==> src/rtl/ex_stage.sv <==
// Execute stage of a 5-stage pipeline: operand forwarding, 32-bit ALU and
// the EX/MEM pipeline register. There is no stall input; bubbles arrive as
// zeroed control bits and flow through unchanged.
module ex_stage (
    input  logic        clk,
    input  logic        rst,
    input  logic [31:0] ID_EX_rs_content,
    input  logic [31:0] ID_EX_rt_content,
    input  logic [31:0] ID_EX_immediate,
    input  logic [4:0]  ID_EX_rs,
    input  logic [4:0]  ID_EX_rt,
    input  logic [4:0]  ID_EX_rd,
    input  logic [2:0]  ID_EX_ALUop,
    input  logic        ID_EX_ALUsrc,
    input  logic        ID_EX_dst,
    input  logic        ID_EX_memread,
    input  logic        ID_EX_memwrite,
    input  logic        ID_EX_memtoreg,
    input  logic        ID_EX_regwrite,
    input  logic [31:0] M_WB_write_data,
    input  logic [4:0]  M_WB_write_reg,
    input  logic        M_WB_regwrite,
    output logic [31:0] EX_M_alu_result,
    output logic [31:0] EX_M_store_data,
    output logic [4:0]  EX_M_write_reg,
    output logic        EX_M_memread,
    output logic        EX_M_memwrite,
    output logic        EX_M_memtoreg,
    output logic        EX_M_regwrite
);

    localparam logic [2:0] OP_ADD  = 3'b000;
    localparam logic [2:0] OP_SUB  = 3'b001;
    localparam logic [2:0] OP_AND  = 3'b010;
    localparam logic [2:0] OP_OR   = 3'b011;
    localparam logic [2:0] OP_SLT  = 3'b100;
    localparam logic [2:0] OP_NOR  = 3'b101;
    localparam logic [2:0] OP_XOR  = 3'b110;
    localparam logic [2:0] OP_SLTU = 3'b111;

    logic [31:0] alu_result_d, alu_result_q;
    logic [31:0] store_data_d, store_data_q;
    logic [4:0]  write_reg_d,  write_reg_q;
    logic        memread_d,    memread_q;
    logic        memwrite_d,   memwrite_q;
    logic        memtoreg_d,   memtoreg_q;
    logic        regwrite_d,   regwrite_q;

    logic [31:0] fwd_rs;
    logic [31:0] fwd_rt;
    logic [31:0] op_b;
    logic        exm_hit_rs, exm_hit_rt, mwb_hit_rs, mwb_hit_rt;

    // Hazard detection: register 0 is never a valid forwarding source.
    always_comb begin
        exm_hit_rs = regwrite_q && (write_reg_q != 5'd0) && (write_reg_q == ID_EX_rs);
        exm_hit_rt = regwrite_q && (write_reg_q != 5'd0) && (write_reg_q == ID_EX_rt);
        mwb_hit_rs = M_WB_regwrite && (M_WB_write_reg != 5'd0) && (M_WB_write_reg == ID_EX_rs);
        mwb_hit_rt = M_WB_regwrite && (M_WB_write_reg != 5'd0) && (M_WB_write_reg == ID_EX_rt);
    end

    // Operand muxes: the younger EX/MEM result wins over MEM/WB.
    always_comb begin
        fwd_rs = ID_EX_rs_content;
        fwd_rt = ID_EX_rt_content;
        if (exm_hit_rs) begin
            fwd_rs = alu_result_q;
        end else if (mwb_hit_rs) begin
            fwd_rs = M_WB_write_data;
        end else begin
            fwd_rs = ID_EX_rs_content;
        end
        if (exm_hit_rt) begin
            fwd_rt = alu_result_q;
        end else if (mwb_hit_rt) begin
            fwd_rt = M_WB_write_data;
        end else begin
            fwd_rt = ID_EX_rt_content;
        end
        if (ID_EX_ALUsrc) begin
            op_b = ID_EX_immediate;
        end else begin
            op_b = fwd_rt;
        end
    end

    // ALU plus next-state values for the EX/MEM register.
    always_comb begin
        alu_result_d = 32'd0;
        case (ID_EX_ALUop)
            OP_ADD:  alu_result_d = fwd_rs + op_b;
            OP_SUB:  alu_result_d = fwd_rs - op_b;
            OP_AND:  alu_result_d = fwd_rs & op_b;
            OP_OR:   alu_result_d = fwd_rs | op_b;
            OP_SLT:  alu_result_d = ($signed(fwd_rs) < $signed(op_b)) ? 32'd1 : 32'd0;
            OP_NOR:  alu_result_d = ~(fwd_rs | op_b);
            OP_XOR:  alu_result_d = fwd_rs ^ op_b;
            OP_SLTU: alu_result_d = (fwd_rs < op_b) ? 32'd1 : 32'd0;
            default: alu_result_d = 32'd0;
        endcase
        store_data_d = fwd_rt;
        if (ID_EX_dst) begin
            write_reg_d = ID_EX_rd;
        end else begin
            write_reg_d = ID_EX_rt;
        end
        memread_d  = ID_EX_memread;
        memwrite_d = ID_EX_memwrite;
        memtoreg_d = ID_EX_memtoreg;
        regwrite_d = ID_EX_regwrite;
    end

    // EX/MEM pipeline register with synchronous active-low clear.
    always_ff @(posedge clk) begin
        if (!rst) begin
            alu_result_q <= 32'd0;
            store_data_q <= 32'd0;
            write_reg_q  <= 5'd0;
            memread_q    <= 1'b0;
            memwrite_q   <= 1'b0;
            memtoreg_q   <= 1'b0;
            regwrite_q   <= 1'b0;
        end else begin
            alu_result_q <= alu_result_d;
            store_data_q <= store_data_d;
            write_reg_q  <= write_reg_d;
            memread_q    <= memread_d;
            memwrite_q   <= memwrite_d;
            memtoreg_q   <= memtoreg_d;
            regwrite_q   <= regwrite_d;
        end
    end

    assign EX_M_alu_result = alu_result_q;
    assign EX_M_store_data = store_data_q;
    assign EX_M_write_reg  = write_reg_q;
    assign EX_M_memread    = memread_q;
    assign EX_M_memwrite   = memwrite_q;
    assign EX_M_memtoreg   = memtoreg_q;
    assign EX_M_regwrite   = regwrite_q;

endmodule

==> config.mk <==
export PLATFORM = asap7
export DESIGN_NAME = ex_stage
export DESIGN_NICKNAME = d
export VERILOG_FILES = /design/src/rtl/ex_stage.sv
export SDC_FILE = /design/constraint.sdc
export NUM_CORES = 1
export LEC_CHECK = 0
export ABC_AREA = 0
export BUFFER_PORTS_ARGS = -buffer_cell BUFx4_ASAP7_75t_R
export CAP_MARGIN = 40
export CORE_MARGIN = 1
export CORE_UTILIZATION = 55
export CORNER = BC
export DETAILED_ROUTE_END_ITERATION = 16
export GPL_ROUTABILITY_DRIVEN = 1
export PLACE_DENSITY_LB_ADDON = 0.08
export RECOVER_POWER = 50
export SLEW_MARGIN = 30
export SYNTH_ARGS = -nofsm -noshare
export SYNTH_HDL_FRONTEND = slang
export SYNTH_SLANG_ARGS = --single-unit
==> constraint.sdc <==
# times in ps, capacitances in fF
create_clock -name clk -period 530 [get_ports clk]
set_input_delay 79.5 -clock clk [delete_from_list [all_inputs] [get_ports clk]]
set_output_delay 79.5 -clock clk [all_outputs]
set_load 5 [all_outputs]
==> impl_metrics.tcl <==
set metrics [dict create \
    swShare 0.434 \
    worstPathMaxFanout 21 \
    synth_adder_area_share 0.0437 \
    ant_nets 0 \
    portBuffers 232 \
    syn_to_final_growth_pct 11.9 \
    slowest_stage "DFFHQNx1" \
    cts_hold_buffers 0 \
    final.min_clock_period_ps 478 \
    synth_xor_xnor_area_share 0.0765 \
    num-fill-cells 1874 \
    vias 17776 \
    p_seq_frac 0.210 \
    drive_gt1_frac 0.482 \
    die_h_um 20.7 \
    ioPinCount 233 \
    final.setup.worst_slack_ps 51.7 \
    crit_family "simple AND/OR/NAND/NOR gates" \
    wl_per_cell_um 3.21 \
    cts_setup_buffers 0 \
    finalSetupTns_ps 0 \
    place_ws_ps 30.5 \
    rr_endpoint "EX_M_alu_result[26]" \
    cts_tree "built" \
    syn_avg_cell_area_um2 0.119 \
    grt_max_degree 65 \
    p_comb_frac 0.634 \
    min_path_type "in -> reg" \
    path_cells "AND5x1 -> NOR2x2 -> BUFx3 -> AND3x1 -> AO31x2 -> AO21x1 -> FAx1 -> INVx1 -> AND3x1 -> OA31x2 -> OR5x1 -> AO21x1 -> AOI21x1 -> AO21x1 -> OR3x1 -> NAND3x1 -> AO221x1" \
    peakVddDrop_v 0.00168 \
    grt_usage 0.167 \
    outcome "finished, final reports clean" \
    hpwlAfterDp_um 4790 \
    maxCapViolCount 0 \
    grt_pass1_wl_um 8870 \
    hold_viol_final 0 \
    internal-power_uw 655 \
    drt-total-wl_um 6140 \
    setup_viol 0 \
    synth_top_flop_cell "DFFHQNx1" \
    drt_iter0_drc 474 \
    fin_skew_ps 4.27 \
    seq_area_frac_synth 0.111 \
    antennaDiodeCount 0 \
    routabilityCongestion 0.630 \
    maxSlewViolCount 0 \
    cts_sinks 73 \
    clockBufferDepth 2 \
    yosysTopAreaCell "DFFHQNx1" \
    async_flop_share 0 \
    dieArea_um2 429 \
    firstDrtPassIters 4 \
    grt_pass1_vias 15223 \
    crit_buf_inv 2 \
    p_clk_frac 0.156 \
    yosys.cell_types.count 54 \
    syn_inst 1614 \
    core_area_um2 342 \
    cts.clk_slew.worst_paths_ps 22 \
    fmax_mhz 2090 \
    start_util 0.562 \
    crit_top_cell "AO21x1" \
    drc 0 \
    viasPerCell 9.29 \
    path_depth 17 \
    synthTopCellsByArea "DFFHQNx1 (11%), OA31x2 (6.9%), AND3x1 (6.0%), OA21x2 (5.9%), AO31x2 (5.5%)" \
    synth_top_cell_area_share 0.111 \
    cts_buffers 9 \
    yosys.area_share.simple 0.276 \
    rsz0062_at_grt "false" \
    slowest_delay_ps 57 \
    worst-r2r-cell-count 17 \
    critPathCaptureType "register" \
    syn_area_um2 192 \
    critPathLaunch "EX_M_write_reg[3]" \
    cellPowerDensity_nw_per_um2 5380 \
    synth_compound_area_frac 0.411 \
    p_leak_uw 0.138 \
    htree_levels 3 \
    row_count 68 \
    clock_latency_ps 54 \
    required_ps 575 \
    die_x_um 20.7 \
    synth_comb_area_leader "compound AO/OA/AOI/OAI gates" \
    slew_headroom 0.390 \
    ys_warn_count 1 \
    final_nets 1934 \
    period_share 0.902 \
    r2r_setup_slack_ps 52 \
    synth-seq-cells 73 \
    gr-total-overflow 0 \
    critical_path_class "reg -> reg" \
    clock-root-buffer "BUFx4" \
    p_switching_uw 502 \
    worst_pin_slew_ps 195 \
    crit-reg2reg-launch "EX_M_write_reg[3]" \
    start_kind "register" \
    critPathArrivalTime_ps 523 \
    ctsResizeCount 0 \
    syn-num-nets 1776 \
    endpoint "EX_M_alu_result[26]" \
]
==> cell families (layout without fill, tap and decap cells) <==
logic type,count (synthesis),count (layout)
buffers and inverters,241,404
xor gates and xnor gates,91,91
AOI/OAI and AO/OA,578,578
and+or+nand+nor,568,568
DFF,73,73
adders and majority gates,63,63
==> through the flow <==
step                total power, uW  instances  utilization  hold WS, ps  cell area (um^2)
detailed placement              971       1897        0.623         48.3               213
global placement                969       1897        0.623         47.9               213
finish                         1160       1913        0.629         41.8               215
floorplan                       834       1614            -         41.7               192
CTS                            1150       1913        0.630         38.5               215
global route                   1180       1913        0.629         36.8               215
==> power groups by stage <==
stage / clock network [uW] / registers (uW) / logic (uW)
final: 181 / 243 / 734
after global routing: 188 / 243 / 752
after CTS: 181 / 242 / 724
after detailed placement: 0 / 249 / 722
after global placement: 0 / 250 / 720
after floorplan: 0 / 245 / 589
==> Yosys cell counts, types with 5 or more instances <==
cell,n
AO221x1,46
AND4x1,19
AND2x2,119
OA21x2,112
XNOR2x2,61
OA211x2,32
DFFHQNx1,73
BUFx2,73
NOR3x1,6
NAND2x1,76
AOI211x1,24
AO22x1,16
AOI21x1,20
AOI22x1,17
BUFx4f,5
OR3x1,97
OAI22x1,10
MAJx2,61
NAND3x1,9
OR2x2,26
AO31x2,45
XOR2x2,21
INVx1,123
AO21x1,94
OR3x2,6
OR5x1,5
OAI21x1,56
NOR2x1,38
OR4x1,17
OA31x2,61
BUFx3,23
AO32x1,27
XNOR2x1,9
AND3x1,132
BUFx6f,15
==> routing by layer <==
layer	GRT usage	vias up	wire length, um
M1	-	6286	-
M2	0.401	9494	2200
M3	0.301	1766	2660
M4	0.0809	222	1060
M5	0.0378	8	205
M6	0	0	4
M7	0	-	0
==> worst min-delay path by stage <==
stage	to	slack (ps)	from	depth (start not counted)
after floorplan	EX_M_store_data[19]	42	EX_M_alu_result[19]	1
after global placement	EX_M_store_data[19]	48	EX_M_alu_result[19]	1
after detailed placement	EX_M_store_data[19]	48	EX_M_alu_result[19]	1
after CTS	EX_M_regwrite	38	ID_EX_regwrite	2
after global routing	EX_M_memread	37	ID_EX_memread	2
final	EX_M_memread	42	ID_EX_memread	2
==> placed cells by master (no fill, tap or decap), drive strengths merged, types with 3 or more instances in the layout <==
master / instances
OA21: 112
AO21: 96
AND2: 123
AO222: 3
AOI22: 17
AOI211: 24
OR4: 17
MAJ: 61
AO31: 45
INV: 128
XNOR2: 70
OAI22: 10
AO32: 27
NOR2: 39
OR3: 103
OA211: 32
NAND3: 11
XOR2: 21
OR5: 6
AO221: 48
AND3: 133
AOI21: 20
AND4: 19
AND5: 5
NAND2: 80
OA22: 4
OA31: 61
BUF: 274
OA222: 3
DFFHQN: 73
OAI21: 56
AO22: 16
OR2: 26
NOR3: 6
==> area by class of cell <==
class,count,area (um^2),share of cell area
Clock buffer,10,1.36,0.00630
Clock inverter,6,1.08,0.00501
Sequential cell,73,21.3,0.0989
Timing Repair Buffer,264,26.9,0.125
Tap cell,136,3.97,0.0184
Multi-Input combinational cell,1300,155,0.721
Inverter,124,5.44,0.0253
No activity file was read; power rests on OpenSTA's default activity.
